`src/rtl/divisor_pkg.sv`:
```
// divisor_pkg: shared types and sign helpers
// for the divider dispatch stage.
package divisor_pkg;

  localparam int MAX_W = 64;

  typedef enum logic [1:0] {
    IDLE,
    LOAD,
    WAIT,
    OUT
  } state_t;

  function automatic logic [MAX_W-1:0] neg_if(
    input logic [MAX_W-1:0] v,
    input logic             s
  );
    return s ? (~v + 64'd1) : v;
  endfunction

  function automatic logic [MAX_W-1:0] abs_val(
    input logic [MAX_W-1:0] v,
    input int unsigned      w
  );
    logic s;
    s = 1'(v >> (w - 1));
    return neg_if(v, s);
  endfunction

endpackage

```
`src/rtl/divisor_fifo.sv`:
```
// divisor_fifo: small power-of-two FIFO
// with registered occupancy count.
module divisor_fifo #(
  parameter int W = 64,
  parameter int D = 4
) (
  input  logic               clk,
  input  logic               rst_n,
  input  logic               push,
  input  logic               pop,
  input  logic [W-1:0]       wdata,
  output logic [W-1:0]       rdata,
  output logic               full,
  output logic               empty,
  output logic [$clog2(D):0] count
);

  localparam int AW = $clog2(D);

  logic [W-1:0]  mem [D];
  logic [AW-1:0] wr_ptr_q, wr_ptr_d;
  logic [AW-1:0] rd_ptr_q, rd_ptr_d;
  logic [AW:0]   count_q, count_d;
  logic          push_ok, pop_ok;

  assign full    = (count_q == (AW+1)'(D));
  assign empty   = (count_q == '0);
  assign count   = count_q;
  assign rdata   = mem[rd_ptr_q];
  assign push_ok = push && !full;
  assign pop_ok  = pop && !empty;

  // pointer and occupancy update; pointers wrap naturally
  always_comb begin
    wr_ptr_d = wr_ptr_q;
    rd_ptr_d = rd_ptr_q;
    count_d  = count_q;
    if (push_ok) wr_ptr_d = wr_ptr_q + 1'b1;
    if (pop_ok)  rd_ptr_d = rd_ptr_q + 1'b1;
    unique case ({push_ok, pop_ok})
      2'b10:   count_d = count_q + 1'b1;
      2'b01:   count_d = count_q - 1'b1;
      default: count_d = count_q;
    endcase
  end

  // control registers
  always_ff @(posedge clk or negedge rst_n) begin
    if (!rst_n) begin
      wr_ptr_q <= '0;
      rd_ptr_q <= '0;
      count_q  <= '0;
    end else begin
      wr_ptr_q <= wr_ptr_d;
      rd_ptr_q <= rd_ptr_d;
      count_q  <= count_d;
    end
  end

  // storage, qualified by occupancy so no reset needed
  always_ff @(posedge clk) begin
    if (push_ok) mem[wr_ptr_q] <= wdata;
  end

endmodule

```
`src/rtl/divisor_despachador.sv`:
```
// divisor_despachador: queues signed pairs, drives
// the unsigned divider core, re-signs the results.
module divisor_despachador
  import divisor_pkg::*;
#(
  parameter int tamanyo     = 32,
  parameter int profundidad = 4
) (
  input  logic               CLK,
  input  logic               RSTa,
  input  logic               In_valid,
  output logic               In_ready,
  input  logic [tamanyo-1:0] In_num,
  input  logic [tamanyo-1:0] In_den,
  output logic               Div_start,
  output logic [tamanyo-1:0] Div_num,
  output logic [tamanyo-1:0] Div_den,
  input  logic [tamanyo-1:0] Div_coc,
  input  logic [tamanyo-1:0] Div_rec,
  input  logic               Div_done,
  output logic               Out_valid,
  input  logic               Out_ready,
  output logic [tamanyo-1:0] Out_coc,
  output logic [tamanyo-1:0] Out_rec,
  output logic               Out_dz,
  output logic               Busy
);

  localparam int W = tamanyo;

  logic [2*W-1:0] f_rdata;
  logic           f_full, f_empty, f_pop;
  logic [$clog2(profundidad):0] f_count;
  logic [W-1:0]   num, den;

  state_t       state_q, state_d;
  logic         sn_q, sn_d, sd_q, sd_d, dz_q, dz_d;
  logic [W-1:0] mag_n_q, mag_n_d, mag_d_q, mag_d_d;
  logic [W-1:0] out_coc_q, out_coc_d;
  logic [W-1:0] out_rec_q, out_rec_d;
  logic         out_dz_q, out_dz_d;

  divisor_fifo #(
    .W(2*W),
    .D(profundidad)
  ) u_fifo (
    .clk   (CLK),
    .rst_n (RSTa),
    .push  (In_valid && In_ready),
    .pop   (f_pop),
    .wdata ({In_num, In_den}),
    .rdata (f_rdata),
    .full  (f_full),
    .empty (f_empty),
    .count (f_count)
  );

  assign num       = f_rdata[2*W-1:W];
  assign den       = f_rdata[W-1:0];
  assign In_ready  = !f_full;
  assign Div_start = (state_q == LOAD) && !dz_q;
  assign Div_num   = mag_n_q;
  assign Div_den   = mag_d_q;
  assign Out_valid = (state_q == OUT);
  assign Out_coc   = out_coc_q;
  assign Out_rec   = out_rec_q;
  assign Out_dz    = out_dz_q;
  assign Busy      = (state_q != IDLE) || (f_count != '0);

  // dispatch FSM: pop, start core or short-cut /0, re-sign, present
  always_comb begin
    state_d   = state_q;
    sn_d      = sn_q;
    sd_d      = sd_q;
    dz_d      = dz_q;
    mag_n_d   = mag_n_q;
    mag_d_d   = mag_d_q;
    out_coc_d = out_coc_q;
    out_rec_d = out_rec_q;
    out_dz_d  = out_dz_q;
    f_pop     = 1'b0;
    unique case (state_q)
      IDLE: begin
        if (!f_empty) begin
          f_pop   = 1'b1;
          sn_d    = num[W-1];
          sd_d    = den[W-1];
          mag_n_d = W'(abs_val(MAX_W'(num), W));
          mag_d_d = W'(abs_val(MAX_W'(den), W));
          dz_d    = (den == '0);
          state_d = LOAD;
        end
      end
      LOAD: begin
        if (dz_q) begin
          out_coc_d = '1;
          out_rec_d = W'(neg_if(MAX_W'(mag_n_q), sn_q));
          out_dz_d  = 1'b1;
          state_d   = OUT;
        end else begin
          state_d = WAIT;
        end
      end
      WAIT: begin
        if (Div_done) begin
          out_coc_d = W'(neg_if(MAX_W'(Div_coc), sn_q ^ sd_q));
          out_rec_d = W'(neg_if(MAX_W'(Div_rec), sn_q));
          out_dz_d  = 1'b0;
          state_d   = OUT;
        end
      end
      OUT: begin
        if (Out_ready) state_d = IDLE;
      end
      default: state_d = IDLE;
    endcase
  end

  // state and datapath registers
  always_ff @(posedge CLK or negedge RSTa) begin
    if (!RSTa) begin
      state_q   <= IDLE;
      sn_q      <= 1'b0;
      sd_q      <= 1'b0;
      dz_q      <= 1'b0;
      mag_n_q   <= '0;
      mag_d_q   <= '0;
      out_coc_q <= '0;
      out_rec_q <= '0;
      out_dz_q  <= 1'b0;
    end else begin
      state_q   <= state_d;
      sn_q      <= sn_d;
      sd_q      <= sd_d;
      dz_q      <= dz_d;
      mag_n_q   <= mag_n_d;
      mag_d_q   <= mag_d_d;
      out_coc_q <= out_coc_d;
      out_rec_q <= out_rec_d;
      out_dz_q  <= out_dz_d;
    end
  end

endmodule

```
`config.mk`:
```
export PLATFORM = asap7
export DESIGN_NAME = divisor_despachador
export DESIGN_NICKNAME = d
export VERILOG_FILES = /design/src/rtl/divisor_pkg.sv /design/src/rtl/divisor_fifo.sv /design/src/rtl/divisor_despachador.sv
export SDC_FILE = /design/constraint.sdc
export NUM_CORES = 1
export LEC_CHECK = 0
export BUFFER_PORTS_ARGS = -buffer_cell BUFx2_ASAP7_75t_R
export CORE_ASPECT_RATIO = 0.75
export CORE_MARGIN = 1
export CORE_UTILIZATION = 60
export CORNER = WC
export DETAILED_ROUTE_END_ITERATION = 12
export PLACE_DENSITY = 0.87
export SLEW_MARGIN = 20
export SYNTH_ARGS = -nofsm -noshare
export SYNTH_HDL_FRONTEND = slang
export SYNTH_SLANG_ARGS = --single-unit
```
`constraint.sdc`:
```
# times in ps, capacitances in fF
create_clock -name CLK -period 870 [get_ports CLK]
set_input_delay 0 -clock CLK [delete_from_list [all_inputs] [get_ports CLK]]
set_output_delay 0 -clock CLK [all_outputs]
set_load 1 [all_outputs]
```
`asap7_excerpts/config.mk`:
```
# Some lines of asap7/config.mk
# The design's config.mk overrides what is set with ?=.
export DONT_USE_CELLS          = *x1p*_ASAP7* *xp*_ASAP7*
export DONT_USE_CELLS          += SDF* ICG*
export IO_PLACER_H             ?= M4
export IO_PLACER_V             ?= M5
export MIN_ROUTING_LAYER       ?= M2
export MIN_CLK_ROUTING_LAYER   ?= M4
export MAX_ROUTING_LAYER       ?= M7
```
`asap7_excerpts/tech.lef`:
```
# Some lines of asap7/lef/asap7_tech_1x_201209.lef
LAYER M1
  TYPE ROUTING ;
  DIRECTION VERTICAL ;
  PITCH 0.036 ;
  WIDTH 0.018 ;
END M1
LAYER M2
  TYPE ROUTING ;
  DIRECTION HORIZONTAL ;
  WIDTH 0.018 ;
  PITCH 0.045 0.036 ;
END M2
LAYER M3
  TYPE ROUTING ;
  DIRECTION VERTICAL ;
  PITCH 0.036 ;
  WIDTH 0.018 ;
END M3
LAYER M4
  TYPE ROUTING ;
  DIRECTION HORIZONTAL ;
  PITCH 0.048 ;
  WIDTH 0.024 ;
END M4
LAYER M5
  TYPE ROUTING ;
  DIRECTION VERTICAL ;
  PITCH 0.048 ;
  WIDTH 0.024 ;
END M5
LAYER M6
  TYPE ROUTING ;
  DIRECTION HORIZONTAL ;
  PITCH 0.064 ;
  WIDTH 0.032 ;
END M6
LAYER M7
  TYPE ROUTING ;
  DIRECTION VERTICAL ;
  PITCH 0.064 ;
  WIDTH 0.032 ;
  TYPE ROUTING ;
  DIRECTION VERTICAL ;
END M7
# Some lines of asap7/lef/asap7sc7p5t_28_R_1x_220121a.lef
SITE asap7sc7p5t
  CLASS CORE ;
  SIZE 0.054 BY 0.270 ;
END asap7sc7p5t
```
`asap7_excerpts/setRC.tcl`:
```
# Some lines of asap7/setRC.tcl
# Resistance in kohm and capacitance in fF, per um of wire. Final timing uses extracted values instead.
set_layer_rc -layer M2 -resistance 4.62311E-02 -capacitance 1.84542E-01
set_layer_rc -layer M3 -resistance 3.63251E-02 -capacitance 1.53955E-01
set_layer_rc -layer M4 -resistance 2.03083E-02 -capacitance 1.89434E-01
set_layer_rc -layer M5 -resistance 1.93005E-02 -capacitance 1.71593E-01
set_layer_rc -layer M6 -resistance 1.18619E-02 -capacitance 1.76146E-01
set_layer_rc -layer M7 -resistance 1.25311E-02 -capacitance 1.47030E-01
set_wire_rc -signal -resistance 3.23151E-02 -capacitance 1.73323E-01
set_wire_rc -clock -resistance 5.13971E-02 -capacitance 1.44549E-01
```
`asap7_excerpts/cells.lib`:
```
/* An excerpt, not the whole library; the values are those that the flow read. Cells: for some kinds
   of gate, the type with the most total area after synthesis of the first run. It also covers part
   of the worst setup path after synthesis of the first run. Delay tables are given for some arcs of
   that path. Where several tables fit an arc's edges, the slowest sets its delay; tables that set
   no delay on this path are left out. All files have the units and conditions of the first.
   Everything else is left out. */
/* asap7/lib/NLDM/asap7sc7p5t_AO_RVT_SS_nldm_211120.lib.gz */
library (asap7sc7p5t_AO_RVT_SS_nldm_211120) {
  delay_model : table_lookup;
  capacitive_load_unit (1,ff);
  leakage_power_unit : "1pW";
  time_unit : "1ps";
  voltage_unit : "1V";
  nom_temperature : 100;
  nom_voltage : 0.63;
  operating_conditions (PVT_0P63V_100C) {
    process : 1;
    temperature : 100;
    voltage : 0.63;
  }
  lu_table_template (delay_template_7x7_x1) {
    variable_1 : input_net_transition;
    variable_2 : total_output_net_capacitance;
  }
  cell (AO21x1_ASAP7_75t_R) {
    area : 0.08748;
    leakage_power () {
      value : 1595.57;
    }
    pin (Y) {
      direction : output;
      function : "(A1 * A2) + (B)";
      max_capacitance : 46.08;
    }
    pin (A1) {
      direction : input;
      capacitance : 0.514506;
    }
    pin (A2) {
      direction : input;
      capacitance : 0.528252;
    }
    pin (B) {
      direction : input;
      capacitance : 0.529141;
    }
  }
  cell (AOI221x1_ASAP7_75t_R) {
    area : 0.20412;
    pin (Y) {
      direction : output;
      function : "(!A1 * !B1 * !C) + (!A1 * !B2 * !C) + (!A2 * !B1 * !C) + (!A2 * !B2 * !C)";
      max_capacitance : 46.08;
      timing () {
        related_pin : "C";
        timing_sense : negative_unate;
        timing_type : combinational;
        when : "(A1 * !A2 * B1 * !B2)";
        cell_rise (delay_template_7x7_x1) {
          index_1 ("5, 10, 20, 40, 80, 160, 320");
          index_2 ("0.72, 1.44, 2.88, 5.76, 11.52, 23.04, 46.08");
          values ( \
            "18.6722, 25.6168, 39.3933, 66.7379, 121.272, 230.221, 448.031", \
            "20.0007, 27.0299, 40.6441, 67.9106, 122.443, 231.396, 449.284", \
            "22.5335, 29.4786, 43.225, 70.7324, 125.143, 234.064, 451.908", \
            "27.703, 35.2437, 49.0059, 76.4675, 130.741, 239.52, 457.279", \
            "34.1469, 43.933, 59.924, 87.7005, 142.3, 250.497, 468.654", \
            "41.4608, 53.7814, 75.7135, 109.838, 165.582, 273.542, 491.097", \
            "48.3805, 65.235, 93.2265, 138.008, 208.68, 321.173, 538.358" \
          );
        }
      }
    }
    pin (A1) {
      direction : input;
      capacitance : 0.820883;
    }
    pin (A2) {
      direction : input;
      capacitance : 0.775728;
    }
    pin (B1) {
      direction : input;
      capacitance : 0.822134;
    }
    pin (B2) {
      direction : input;
      capacitance : 0.782233;
    }
    pin (C) {
      direction : input;
      capacitance : 0.816621;
    }
  }
}
/* asap7/lib/NLDM/asap7sc7p5t_SEQ_RVT_SS_nldm_220123.lib */
library (asap7sc7p5t_SEQ_RVT_SS_nldm_220123) {
  cell (DFFHQNx1_ASAP7_75t_R) {
    area : 0.2916;
    leakage_power () {
      value : 3148.24;
    }
    pin (QN) {
      direction : output;
      function : "IQN";
      max_capacitance : 46.08;
    }
    pin (CLK) {
      direction : input;
      capacitance : 0.446638;
    }
    pin (D) {
      direction : input;
      capacitance : 0.524726;
    }
    ff (IQN,IQNN) {
      clocked_on : "CLK";
      next_state : "!D";
    }
  }
}
/* asap7/lib/NLDM/asap7sc7p5t_SIMPLE_RVT_SS_nldm_211120.lib.gz */
library (asap7sc7p5t_SIMPLE_RVT_SS_nldm_211120) {
  lu_table_template (delay_template_7x7_x1) {
    variable_1 : input_net_transition;
    variable_2 : total_output_net_capacitance;
  }
  cell (NOR2x1_ASAP7_75t_R) {
    area : 0.08748;
    leakage_power () {
      value : 1352.53;
    }
    pin (Y) {
      direction : output;
      function : "(!A * !B)";
      max_capacitance : 46.08;
    }
    pin (A) {
      direction : input;
      capacitance : 0.940205;
    }
    pin (B) {
      direction : input;
      capacitance : 0.955654;
    }
  }
  cell (OR5x1_ASAP7_75t_R) {
    area : 0.11664;
    pin (Y) {
      direction : output;
      function : "(A) + (B) + (C) + (D) + (E)";
      max_capacitance : 46.08;
      timing () {
        related_pin : "A";
        timing_sense : positive_unate;
        timing_type : combinational;
        cell_fall (delay_template_7x7_x1) {
          index_1 ("5, 10, 20, 40, 80, 160, 320");
          index_2 ("0.72, 1.44, 2.88, 5.76, 11.52, 23.04, 46.08");
          values ( \
            "58.7208, 65.8109, 76.9794, 95.0043, 125.947, 183.027, 294.773", \
            "59.2486, 66.3251, 77.5242, 95.5516, 126.516, 183.615, 295.321", \
            "60.8099, 67.8923, 79.1047, 97.1537, 128.106, 185.149, 296.907", \
            "65.0015, 72.0665, 83.26, 101.309, 132.225, 189.348, 301.075", \
            "74.7448, 81.8318, 93.0257, 111.14, 142.068, 199.19, 310.93", \
            "88.8485, 96.0109, 107.477, 126.172, 157.662, 215.102, 326.832", \
            "109.702, 117.141, 128.419, 147.535, 179.461, 237.746, 350.105" \
          );
        }
      }
    }
    pin (A) {
      direction : input;
      capacitance : 0.483058;
    }
    pin (B) {
      direction : input;
      capacitance : 0.434739;
    }
    pin (C) {
      direction : input;
      capacitance : 0.433194;
    }
    pin (D) {
      direction : input;
      capacitance : 0.434474;
    }
    pin (E) {
      direction : input;
      capacitance : 0.47167;
    }
  }
}
```
======== Word level (Yosys, flattened, before mapping) ========
Memory sizes are Yosys's and may differ from the RTL's.
Cells that the tools add are included.
cells by class
  add/subtract/negate cells ............... 9
  $mul .................................... 0
  div/mod/pow operators ................... 0
  order comparisons ....................... 0
  equality and inequality tests ........... 10
  shift operators ......................... 0
  muxes and demuxes ....................... 24
  bitwise operators ....................... 7
  reductions and logical operators ........ 18
operators by type and width
  operator                                                               number
  32-bit 2-to-1 mux                                                      9
  32-bit by 1-bit adder with 32-bit output, second input constant        5
  32-bit inverter                                                        5
  32-bit one-hot mux with 2 select lines                                 2
  32-bit logical NOT                                                     1
  2-bit one-hot mux with 4 select lines                                  1
  1-bit 2-to-1 mux                                                       7
  2-bit equality test, second input constant                             3
  2-bit 2-to-1 mux                                                       3
  2-bit != test, second input constant                                   3
  3-bit one-hot mux with 2 select lines                                  1
  3-bit AND reduction                                                    2
  2-bit nonzero test                                                     3
  2-bit by 1-bit adder with 2-bit output, second input constant          2
  2-bit by 1-bit equality test with 1-bit output, second input constant  2
  1-bit logical AND                                                      4
  3-bit by 1-bit adder with 3-bit output, second input constant          1
  3-bit equality test, second input constant                             1
  1-bit logical NOT                                                      3
  3-bit logical NOT                                                      1
  3-bit nonzero test                                                     1
  3-bit by 1-bit subtractor with 3-bit output, second input constant     1
  2-bit logical NOT                                                      1
  2-bit by 1-bit != test with 1-bit output, second input constant        1
  other kinds (5)                                                        5
word-level totals
  flip-flop bits (word level) ............. 141
  latch bits .............................. 0
  bits in writable memories ............... 256
  memory bits (read-only) ................. 0
  output and inout port bits .............. 133
  logic and storage cells ................. 81
  memories ................................ 1
memory list
  memory      depth  bits a word  rd ports  clocked after memory_dff  write ports  line                RTL
  u_fifo.mem  4      64           1         0                         1            divisor_fifo.sv:20  logic [W-1:0] mem [D];

======== Logic depth before layout (Yosys ltp) ========
Gate-level depths: netlist of the first run.
  depth in word-level cells ............... 6
  gate-level depth with buffers ........... 13
  mapped depth without buffers ............ 7

======== Cells and area by module ========
From an unflattened synthesis of the first run, not the netlist that was laid out.
second synthesis, totals
  cell total of the unflattened synthesis .. 2459
  area total of the unflattened synthesis .. 321.460 um^2
modules (own cells, without submodules)
  module               instances  cells an instance  area each (um^2)
  divisor_fifo         1          1373               175.150
  divisor_despachador  1          1086               146.310

======== Least setup slack after synthesis of the first run ========
OpenSTA, ideal clock, no wires.
  path kind ............................... reg2reg
  start ................................... reg u_fifo.rd_ptr_q[1]
  end ..................................... reg mag_n_q[25] (netlist: Div_num[25])
  data arrival time ....................... 590.8 ps
  data required time ...................... 830.9 ps
  slack ................................... 240.1 ps
  stages on the path, launching flop included .. 11
  buffers on the path ..................... 4
  period minus slack after synthesis ...... 629.9 ps
  cell sequence ........................... DFFASRHQNx1 > BUFx6f > BUFx12f > BUFx4f > OA211x2 > OR4x1 > OR3x1 > BUFx3 > OR5x1 > OA211x2 > AOI221x1
on the way
  cells in the longest elaborated chain, start to end .. 4
RTL lines
  item                                      line                        RTL
  from (decl)                               divisor_fifo.sv:22          logic [AW-1:0] rd_ptr_q, rd_ptr_d;
  from (signal assigned)                    divisor_fifo.sv:55          rd_ptr_q <= rd_ptr_d;
  memory read 4 x 64 bit *                  --
  32-bit inverter                           divisor_pkg.sv:18           return s ? (~v + 64'd1) : v;
  32-bit by 1-bit adder with 32-bit output  divisor_pkg.sv:18
  32-bit 2-to-1 mux *                       divisor_pkg.sv:18
  to (signal assigned)                      divisor_despachador.sv:136  mag_n_q <= mag_n_d;
  to (decl)                                 divisor_despachador.sv:38   logic [W-1:0] mag_n_q, mag_n_d, mag_d_q, mag_d_d;
Mark *: on every way between the ends. The rest lies on a longest branch, timed or not.
A chain may end at the register's enable or synchronous reset.

======== Worst setup path in the final report of the first run ========
Same ends and word-level chain as after synthesis.

======== Cells and area after synthesis of the first run, for the excerpt's cell types ========
instances and area
  library cell      number  total area (um^2)
  DFFHQNx1          256     74.650
  AO21x1            380     33.242
  NOR2x1            313     27.381
  OR5x1             26      3.033
  AOI221x1          6       1.225
  other types (33)  1519    183.970
  total             2500    323.501

======== Cell delays on the worst setup path before layout of the first run ========
OpenSTA, ideal clock, no wires.
launch
  path kind ............................... reg2reg
  clock arrival at the launching flip-flop .. 0.0 ps
arc by arc
  library cell  arc        edge in and out  slew at the input (ps)  fanout  load capacitance (fF)  cell delay (ps)  output arrival (ps)
  DFFASRHQNx1   CLK -> QN  rise -> fall     0.0                     1       1.12                   83.7             83.7
  BUFx6f        A -> Y     fall -> fall     40.5                    5       5.59                   39.0             122.7
  BUFx12f       A -> Y     fall -> fall     17.4                    10      13.11                  32.4             155.1
  BUFx4f        A -> Y     fall -> fall     19.3                    10      8.48                   39.5             194.6
  OA211x2       A1 -> Y    fall -> fall     28.2                    3       1.58                   54.7             249.3
  OR4x1         A -> Y     fall -> fall     25.2                    6       3.43                   73.2             322.5
  OR3x1         B -> Y     fall -> fall     49.3                    3       2.23                   62.3             384.8
  BUFx3         A -> Y     fall -> fall     34.0                    10      5.86                   44.2             429.0
  OR5x1         A -> Y     fall -> fall     27.0                    5       3.36                   83.5             512.5
  OA211x2       A1 -> Y    fall -> fall     53.4                    1       0.81                   57.3             569.8
  AOI221x1      C -> Y     fall -> rise     21.3                    1       0.53                   21.0             590.8
end of the path
  data arrival time ....................... 590.8 ps
  data required time ...................... 830.9 ps
  slack ................................... 240.1 ps

==> results.md, run 1 <==
- The count of mapped cells out of synthesis is 2500.
- Summed over all layers, the global routing overflow is 0.
- The core box area is between 500 and 600 sq um.
- The area of all sequential standard cells is between 100 and 150 sq um.
- The wire length per cell is 2.42 um.
- In the synthesized netlist the async set-or-reset flop fraction comes to 0.355.
- The min-delay analysis places its worst path in the category input pin to flop.
- The clock transition at the registers of the reported paths is 27 ps.
- The worst-case IR drop observed on VDD is between 4 and 5 mV.
- Dividing total power by cell area gives a power density of around 8200 nW/um^2.
- The ratio of routed vias to standard cells is 7.68.
- In this run the horizontal extent of the chip is 28.8 um.
- 0 antenna diodes ended up in the layout.
- The area growth from synthesis to layout is 21.9%.
- The via count of the first global-routing pass was 25200.
- The netlist area before placement is 324 sq um.
- The first global-routing pass estimated 13.1 mm of wire.
- The number of clock buffers added by TritonCTS is 22.
- The initialized floorplan defines 74 standard-cell rows.
- The footprint of the multi-input gates is 170 sq um.
- The layout filler cell count is 2192.
- The flow ran to the end, and the final reports show no timing, DRC or antenna violations.
- The cell area after placement is 345 sq um.
- The completed layout was analyzed and its total power is 3.22 mW.
- Wire segments on M4 add up to between 1 and 1.5 mm in the final route.
- The warning count from the yosys run is 1.
- In this run the register-to-register setup slack is 53 ps.
- Summed over all nets, the half-perimeter wirelength after detailed placement is 5.31 mm.
- The fraction of the yosys area taken by sequential cells is 0.396.
- The leakage power of the design is 4070 nW.
- The library cell with the largest summed area after synthesis is DFFHQNx1.
- The number of synthesized register bits is 397.
- Entering global routing, the biggest net connects 74 pins.
- The critical-path maximum fanout is 33.
- TritonCTS built the clock tree.
- In this run the remaining antenna-violating nets after routing total 0.
- The number of pins with negative max-slew slack in the final report is 0.
- The vias after detailed routing is 27200.
- The source-to-sink clock delay at the later pin of the worst-skew pair is 136 ps.
- The starting utilization of the core area is 0.605.
- The synthesized netlist contains 38 unique library cells.
- At the worst endpoint, the required time is 964 ps.
- Across the run, the number of max-cap violations was 0.
- The largest buffer count on any clock path is 3.
- The final count of hold timing violations was 0.
- The total negative setup slack is 0 ps.
- STA puts the critical path data arrival time at 911 ps.
- The clock net in this run drives a total of slightly below 400 sinks.
- At the end of the flow, the number of nets in the layout was 3477.
- The most frequently used flop master after synthesis is DFFHQNx1.
- After detailed routing, the number of remaining DRC violations is 0.
- At the end of routability-driven placement, the weighted congestion stood at 0.609.
- The maximum level of the CTS H-tree is 1.
- STA classifies the critical path endpoint as a flop.
- Setup violations remaining at the end of the flow were counted as 0.
- The final critical delay including setup and external delays is 817 ps.
- The post-CTS setup repair buffer count is 0.
- The fraction of synthesized cell area taken by the top area cell type is 0.231.
- The count of buffers from port buffering is 265.
- In the final layout, the share of cells above drive strength 1 is 0.410.
- In this run the mean area of a mapped cell was around 0.13 sq um.
- The routed wire length on M3 is approximately 4.5 mm.
- The number of ports placed on the die boundary is around 270.
- The floorplan die height is 22.1 um.
- The detailed-route wire length is 8.59 mm.
- For this run, the total global-route usage over all layers was measured as 0.158.
- The sort of element at the start of the critical path is a flop.
- The final worst clock skew is 14.9 ps.
- Setup repair after global routing left no endpoint under its margin.
- After synthesis, the cell types taking the most area are DFFHQNx1 (23%), DFFASRHQNx1 (17%), AO21x1 (10%).
- The final instance area is 394 sq um.
- The cell count after placement is ~3000.
- The sum of routed wire segments on M2 is 2.59 mm.
- The buffer cell driving the clock tree root is BUFx8.
- The area of the die is 637 sq um.
- The headroom to the max-slew limit is 0.213.
- For this run, the top clock speed supported by timing is between 1000 and 1500 MHz.
- The kind of critical path is flop to flop.
- The non-filler instance count after layout is 3546.
- For this block, the initial DRC count from the detailed router was 809.
- The actual transition at the worst max-transition pin is 252 ps.
- The total iterations of the first detailed-routing run is 6.
- The final clock period utilization by the worst path is 0.940.
[through the flow]
stage          worst slack, ps  utilization  hold slack (ps)
2_1_floorplan              240            -            -28.2
3_3_place_gp               102        0.644             24.3
3_5_place_dp              80.3        0.644             25.1
4_1_cts                   68.2        0.734            0.522
5_1_grt                   44.7        0.737            0.279
6_report                  52.5        0.737             5.90
[layer usage]
metal	part of all wire	up-vias	global-route usage
M7	0	-	0
M6	0	0	0
M5	0.045	0	0.0405
M4	0.13	368	0.0320
M3	0.52	2569	0.349
M2	0.30	14400	0.342
M1	-	9931	-
[logic make-up (layout without fill, tap and decap cells)]
logic type / after synthesis / count (layout) / share of synthesized area
AND/OR/NAND/NOR: 809 / 809 / 0.228
AO/OA/AOI/OAI: 721 / 721 / 0.234
buffers and inverters: 446 / 1166 / 0.0795
flip-flops: 397 / 397 / 0.396
XOR/XNOR: 126 / 126 / 0.0625
other: 1 / 141 / 0.000135
[cell usage in the layout, fill, tap and decap left out, types with 14 or more instances in the layout]
cell type,Yosys,layout
OR4x1,67,67
AND2x2,77,77
INVx1,277,278
TIEHIx1,1,141
XNOR2x2,98,98
OR2x2,50,50
AO21x1,380,378
OR3x1,68,68
NOR2x1,313,313
BUFx16f,0,22
BUFx2,148,818
OA211x2,147,147
AND3x1,32,32
XOR2x2,28,28
OA31x2,14,14
OA21x2,70,70
NAND2x1,149,149
AOI22x1,34,34
AOI21x1,26,26
DFFHQNx1,256,256
OAI21x1,25,25
OR5x1,26,26
DFFASRHQNx1,141,141
[worst max-delay path, stage by stage (launching register included)]
cell,delay (ps)
DFFASRHQNx1,173
BUFx3,118
NAND2x1,26
OA211x2,63
OR4x1,82
OR3x1,105
OR5x1,114
OA211x2,63
AOI221x1,24
[flip-flops by register name, summed over array words and instances, names as in the netlist, 2 cells and up]
register,cells
u_fifo.wr_ptr_q,2
Out_coc,32
u_fifo.mem,256
Div_den,32
u_fifo.rd_ptr_q,2
Out_rec,32
state_q,2
Div_num,32
u_fifo.count,3
[cell type report]
type | instances | share of cell area
multi-input cells | 1656 | 0.430
flip-flops and latches | 397 | 0.325
repair buffers | 848 | 0.162
inverters | 278 | 0.0309
clock buffers | 30 | 0.0197
tie cells | 141 | 0.0156
well taps | 186 | 0.0138
clock inverters | 10 | 0.00277
[power by group]
part           leakage, nW  total [mW]  internal [mW]  switching, mW
sequential            1130       0.989          0.807          0.180
clock                  181       0.303          0.151          0.152
combinational         2760        1.92           1.01          0.907
total                 4070        3.22           1.97           1.24
[what timing repair did]
action,in CTS,in global routing
setup endpoints to repair,0,0
endpoints found under the hold margin,396,5
hold buffers,536,1
[cells in the mapped netlist, types with 14 or more instances]
master and n:
OA211x2 147, AND2x2 77, AND3x1 32, OA31x2 14, OR3x1 68, NOR2x1 313
OAI21x1 25, OR2x2 50, AOI22x1 34, AOI21x1 26, OR4x1 67, DFFASRHQNx1 141
XOR2x2 28, XNOR2x2 98, NAND2x1 149, AO21x1 380, DFFHQNx1 256, INVx1 277
OA21x2 70, OR5x1 26, BUFx2 148
[worst paths after layout]
kind / start / end / depth (start not counted)
worst max-delay path: u_fifo.rd_ptr_q[1] / Div_num[25] / 8
worst min-delay path: Div_rec[5] / Out_rec[5] / 5
worst max register to register: u_fifo.rd_ptr_q[1] / Div_num[25] / 8
worst min register to register: Out_rec[19] / Out_rec[19] / 1
max in group asynchronous: RSTa / Out_rec[16] / 9
min in group asynchronous: RSTa / Out_rec[28] / 7
Note: power is estimated with default switching activity, not from simulation.
==> run 2: changes to the inputs <==
clock period = 1020 ps   (was 870 ps; I/O delays follow)
==> results.md, run 2 (synthesis results as in run 1) <==
- The CTS tree is built (unchanged).
- The sort of element at the start of the critical path is a flop (unchanged).
- The detailed-route wire length is 8.62 mm (was 8.59 mm).
- The number of remaining DRC errors is 0 (unchanged).
- The count of final setup violators is 0 (unchanged).
- The first-pass GRT wire length is 13.0 mm (was 13.1 mm).
- The smallest setup slack after layout was 243 ps (was 52.5 ps).
- The core box area is 535 sq um (unchanged).
- The number of ports placed on the die boundary is 266 (unchanged).
- The final worst clock skew is 16.2 ps (was 14.9 ps).
- The most frequent standard cell in the layout excluding fill and tap cells is BUFx2 (unchanged).
- The cell area after placement is 344 sq um (was 345 sq um).
- The largest buffer count on any clock path came to 3 (unchanged).
- The count of cells along the worst register-to-register path came to 9 (was 8).
- The hold path startpoint is Div_coc[31] (was Div_rec[5]).
- The source-to-sink clock delay at the later pin of the worst-skew pair was 138 ps (was 136 ps).
- The maximum vdd drop is 4.27 mV (was 4.77 mV).
- The leakage power of the design is 4050 nW (was 4070 nW).
- The final core utilization is 0.735 (was 0.737).
- The proportion of layout cells with a drive suffix above 1 is 0.406 (was 0.410).
- The number of pins with negative max-slew slack in the final report is 0 (unchanged).
- The overall die width came to 28.8 um (unchanged).
- The pin count of the biggest net entering global routing is 87 (was 74).
- The worst hold path class is input pin to flop (unchanged).
- The clock sink count was 397 (unchanged).
- The register bank with the most flops is u_fifo.mem (unchanged).
- The cell count after placement is 2950 (was 2961).
- The site row count is 74 (unchanged).
- The via count of the first global-routing pass is 24800 (was 25200).
- The number of antenna diodes is 0 (unchanged).
- The starting utilization of the core area is 0.605 (unchanged).
- The slowest cell on the critical path is DFFASRHQNx1 (unchanged).
- The area of the die came to 637 sq um (unchanged).
- The overall global routing resource usage is 0.155 (was 0.158).
- Most used cells in the layout excluding fill and tap cells: BUFx2 (798), AO21x1 (378), NOR2x1 (313) (was BUFx2 (818), AO21x1 (378), NOR2x1 (313)).
- The clock transition at the registers of the reported paths was 34 ps (was 27 ps).
- The HPWL after detailed placement is 5.16 mm (was 5.31 mm).
- The routability-driven placement congestion ratio is 0.611 (was 0.609).
- The flip-flop count of the largest register after layout is 256 (unchanged).
- The kind of critical path was flop to flop (unchanged).
- The vias after detailed routing is 27200 (about the same).
- The layout-stage area growth over the synthesis result is 21.5% (was 21.9%).
- The final instance area is 393 sq um (was 394 sq um).
- The worst hold margin was 3.87 ps (was 5.90 ps).
- The arrival time of the worst setup path came to 873 ps (was 911 ps).
- Outcome: finished, final reports clean (unchanged).
- The number of max-capacitance violations reported was 0 (unchanged).
- The critical-path maximum fanout came to 69 (was 33).
- The DRC violation total after the first TritonRoute iteration is 880 (was 809).
- The final critical delay including setup and external delays came to 777 ps (was 817 ps).
- The maximum level of the CTS H-tree is 1 (unchanged).
- The power density over the cells is 6990 nW/um^2 (was 8160 nW/um^2).
- The number of buffers created by CTS is 22 (unchanged).
- The cell seen most often among critical-path stages was OR4x1 (was OA211x2).
- The maximum clock frequency came to 1290 MHz (was 1220 MHz).
- The ratio of routed vias to standard cells is 7.72 (was 7.68).
- The non-filler instance count after layout was 3522 (was 3546).
- The type of destination of the critical path is a flop (unchanged).
- The count of buffers from port buffering is 265 (unchanged).
- The total iterations of the first detailed-routing run is 4 (was 6).
- The data required time of the worst path came to 1116 ps (was 964 ps).
- The post-placement worst setup slack is 258 ps (was 80.3 ps).
- The start of the worst register-to-register path was u_fifo.rd_ptr_q[1] (unchanged).
- The final-stage net count was 3455 (was 3477).
- The final clock period utilization by the worst path is 0.762 (was 0.940).
- The post-route total power is 2.75 mW (was 3.22 mW).
- The final count of hold timing violations is 0 (unchanged).
- The worst hold path depth is 7 (was 5).
- Worst path cell trace: BUFx6f > BUFx6f > NAND2x1 > OA211x2 > OR4x1 > OR4x1 > OR5x1 > OR4x1 > OAI21x1 (was BUFx3 > NAND2x1 > OA211x2 > OR4x1 > OR3x1 > OR5x1 > OA211x2 > AOI221x1).
- The buffer cell driving the clock tree root is BUFx8 (unchanged).
- The actual transition at the worst max-transition pin was 268 ps (was 252 ps).
- Setup repair after global routing missed its margin: no (unchanged).
- The floorplan die height is 22.1 um (unchanged).
- The launching instance or port of the critical path is u_fifo.rd_ptr_q[1] (unchanged).
- The headroom to the max-slew limit was 0.164 (was 0.213).
- The maximum cell stage delay along the critical path is 108 ps (was 173 ps).
- The wire length per cell is 2.45 um (was 2.42 um).
- The aggregate global routing overflow is 0 (unchanged).
- The antenna violation net count after detailed routing was 0 (unchanged).
- The total negative setup slack is 0 ps (unchanged).
run 2: report_power, final:
group / internal, mW / leakage (nW) / total (mW) / switching (mW)
combinational: 0.863 / 2720 / 1.64 / 0.770
sequential: 0.688 / 1130 / 0.844 / 0.154
clock: 0.137 / 192 / 0.269 / 0.132
total: 1.69 / 4050 / 2.75 / 1.06
run 2: layer usage:
metal | part of all wire | wire, um | GRT usage | vias to the layer above
M7 | 0 | 0 | 0 | -
M6 | 0.00012 | 1 | 0 | 0
M5 | 0.050 | 430 | 0.0436 | 4
M4 | 0.13 | 1150 | 0.0317 | 399
M3 | 0.52 | 4460 | 0.336 | 2602
M2 | 0.30 | 2580 | 0.341 | 14300
M1 | - | - | - | 9885
run 2: area by class of cell:
cell class              count  area, sq um
flip-flops and latches    397          128
well taps                 186         5.42
inverters                 278         12.2
tie cells                 141         6.17
clock buffers              29         8.14
repair buffers            826         62.2
fillers                  2243          142
multi-input cells        1656          170
clock inverters             9         1.20
run 2: worst max-delay path: cells and delay by family, from the launching register on:
kind,cells,cell delay (ps)
DFF,1,108
buffers and inverters,2,166
and+or+nand+nor,5,341
AOI/OAI and AO/OA,2,77
run 2: path summary, 6_finish.rpt:
kind / slack [ps] / to
worst min-delay path: 4 / Out_coc[31]
worst max register to register: 243 / dz_q
max in group asynchronous: 896 / Div_den[1]
worst min register to register: 84 / Out_rec[11]
worst max-delay path: 243 / dz_q
min in group asynchronous: 19 / sd_q
run 2: repair_timing:
| action | CTS | global route |
|---|---|---|
| setup buffers | 0 | 0 |
| hold buffers | 525 | 1 |
| hold endpoints to repair | 392 | 1 |
==> run 3: changes to the inputs <==
CORE_UTILIZATION = 54   (was 60)
PLACE_DENSITY = 0.83   (was 0.87)
clock period = 689 ps   (was 1020 ps; I/O delays follow)
==> results.md, run 3 (synthesis results as in run 1) <==
- Outcome: finished, final reports clean (unchanged).
- The first-pass GRT wire length is 12.5 mm (was 13.0 mm).
- The number of buffers created by CTS is 22 (unchanged).
- The total iterations of the first detailed-routing run is 4 (unchanged).
- The total negative setup slack was 0 ps (unchanged).
- The number of ports placed on the die boundary was 266 (unchanged).
- The clock sink count is 397 (unchanged).
- The count of final setup violators is 0 (unchanged).
- The final worst clock skew came to 15.3 ps (was 16.2 ps).
- The clock transition at the registers of the reported paths is 26 ps (was 34 ps).
- The routability-driven placement congestion ratio came to 0.599 (was 0.611).
- The number of hold buffers added after cts is 533 (was 525).
- The core box area is 594 sq um (was 535 sq um).
- The via count of the first global-routing pass came to 24900 (was 24800).
- The number of pins with negative max-slew slack in the final report came to 0 (unchanged).
- The final clock period utilization by the worst path is 0.968 (was 0.762).
- The ratio of routed vias to standard cells is 7.41 (was 7.72).
- The headroom to the max-slew limit is 0.217 (was 0.164).
- Worst path cell trace: BUFx6f > BUFx6f > NAND2x1 > OA211x2 > OR4x1 > OR3x1 > BUFx2 > OA31x2 > OR4x1 > OA211x2 (was BUFx6f > BUFx6f > NAND2x1 > OA211x2 > OR4x1 > OR4x1 > OR5x1 > OR4x1 > OAI21x1).
- The number of max-capacitance violations reported is 0 (unchanged).
- The worst-case register-to-register setup slack was 22 ps (was 243 ps).
- The power density over the cells is 10300 nW/um^2 (was 6990 nW/um^2).
- The proportion of layout cells with a drive suffix above 1 is 0.418 (was 0.406).
- The register bank with the most flops is u_fifo.mem (unchanged).
- Most used cells in the layout excluding fill and tap cells: BUFx2 (850), AO21x1 (378), NOR2x1 (313) (was BUFx2 (798), AO21x1 (378), NOR2x1 (313)).
- The overall global routing resource usage is 0.134 (was 0.155).
- The type of destination of the critical path is a flop (unchanged).
- The worst hold margin came to 7.48 ps (was 3.87 ps).
- The worst hold path class is input pin to flop (unchanged).
- The site row count is 78 (was 74).
- The flip-flop count of the largest register after layout is 256 (unchanged).
- The actual transition at the worst max-transition pin came to 251 ps (was 268 ps).
- The overall die width is 30.3 um (was 28.8 um).
- The maximum vdd drop is 3.99 mV (was 4.27 mV).
- The number of remaining DRC errors is 0 (unchanged).
- The launching instance or port of the critical path is u_fifo.rd_ptr_q[1] (unchanged).
- The hold path startpoint is In_den[12] (was Div_coc[31]).
- The kind of critical path is flop to flop (unchanged).
- The final-stage net count is 3518 (was 3455).
- The data required time of the worst path came to 805 ps (was 1116 ps).
- The number of antenna diodes is 0 (unchanged).
- Setup repair after global routing missed its margin: no (unchanged).
- The area of the die was 702 sq um (was 637 sq um).
- The sort of element at the start of the critical path is a flop (unchanged).
- The DRC violation total after the first TritonRoute iteration is 602 (was 880).
- The antenna violation net count after detailed routing was 0 (unchanged).
- The leakage power of the design came to 4130 nW (was 4050 nW).
- The CTS tree was built (unchanged).
- The critical-path maximum fanout was 39 (was 69).
- The floorplan die height is 23.2 um (was 22.1 um).
- The vias after detailed routing is 26600 (was 27200).
- The maximum clock frequency is 1500 MHz (was 1290 MHz).
- The post-CTS setup repair buffer count is 0 (unchanged).
- The count of cells along the worst register-to-register path is 10 (was 9).
- The maximum level of the CTS H-tree is 1 (unchanged).
- The worst hold path depth is 6 (was 7).
- The layout-stage area growth over the synthesis result is 23.1% (was 21.5%).
- The largest buffer count on any clock path came to 3 (unchanged).
- The pin count of the biggest net entering global routing is 73 (was 87).
- The most frequent standard cell in the layout excluding fill and tap cells is BUFx2 (unchanged).
- The starting utilization of the core area is 0.545 (was 0.605).
- The slowest cell on the critical path was DFFASRHQNx1 (unchanged).
- The final critical delay including setup and external delays came to 667 ps (was 777 ps).
- The arrival time of the worst setup path came to 783 ps (was 873 ps).
- The source-to-sink clock delay at the later pin of the worst-skew pair is 136 ps (was 138 ps).
- The maximum cell stage delay along the critical path is 100 ps (was 108 ps).
- The HPWL after detailed placement is 5.38 mm (was 5.16 mm).
- The final count of hold timing violations is 0 (unchanged).
- The detailed-route wire length is 8.06 mm (was 8.62 mm).
- The aggregate global routing overflow is 0 (unchanged).
- The buffer cell driving the clock tree root was BUFx8 (unchanged).
- The start of the worst register-to-register path is u_fifo.rd_ptr_q[1] (unchanged).
- The wire length per cell was 2.24 um (was 2.45 um).
- The count of buffers from port buffering was 265 (unchanged).
-- run 3: changes by cell type in the layout (fill, tap and decap cells not counted), sizes merged --
cell / before / now
INV: 286 / 287
CKINVDC: 1 / 2
BUF: 855 / 918
-- run 3: final cells by class --
class / instances / area, sq um
fill: 2617 / 195
multi-input combinational: 1656 / 170
sequential: 397 / 128
timing repair buffer: 889 / 67.0
inverter: 278 / 12.2
clock buffer: 29 / 8.14
tie: 141 / 6.17
tap: 196 / 5.72
clock inverter: 11 / 1.39
-- run 3: worst paths after layout --
check | end
worst max-delay path | Div_num[26]
worst min-delay path | u_fifo.mem[0][12]
worst max register to register | Div_num[26]
worst min register to register | Div_den[2]
max in group asynchronous | Out_coc[7]
min in group asynchronous | Div_num[4]
-- run 3: layer usage --
layer	vias up	part of all wire	track usage	routed length [um]
M2	14300	0.33	0.296	2640
M1	10000	-	-	-
M4	299	0.11	0.0238	913
M6	0	0	0	0
M5	2	0.034	0.0278	276
M3	2068	0.53	0.301	4230
M7	-	0	0	0
-- run 3: per-stage QoR --
stage	instances	utilization	instance area (sq um)	power (mW)	setup slack, ps
final	3597	0.671	398	4.08	21.8
after global routing	3597	0.671	398	4.20	1.87
after CTS	3596	0.671	398	4.03	24.1
after detailed placement	3023	0.589	350	3.47	32.3
after global placement	3023	0.589	350	3.44	39.2
after floorplan	2640	-	330	3.12	59.1
-- run 3: critical path, delay by kind of cell, from the launching register on --
| kind | cells | cell delay (ps) |
|---|---|---|
| flops | 1 | 100 |
| compound gates | 3 | 161 |
| simple gates | 4 | 209 |
| buf+inv | 3 | 162 |
-- run 3: power breakdown --
part           switching [mW]  leakage (nW)  internal (mW)
clock                   0.194           192          0.202
sequential              0.223          1130           1.02
combinational            1.13          2810           1.31
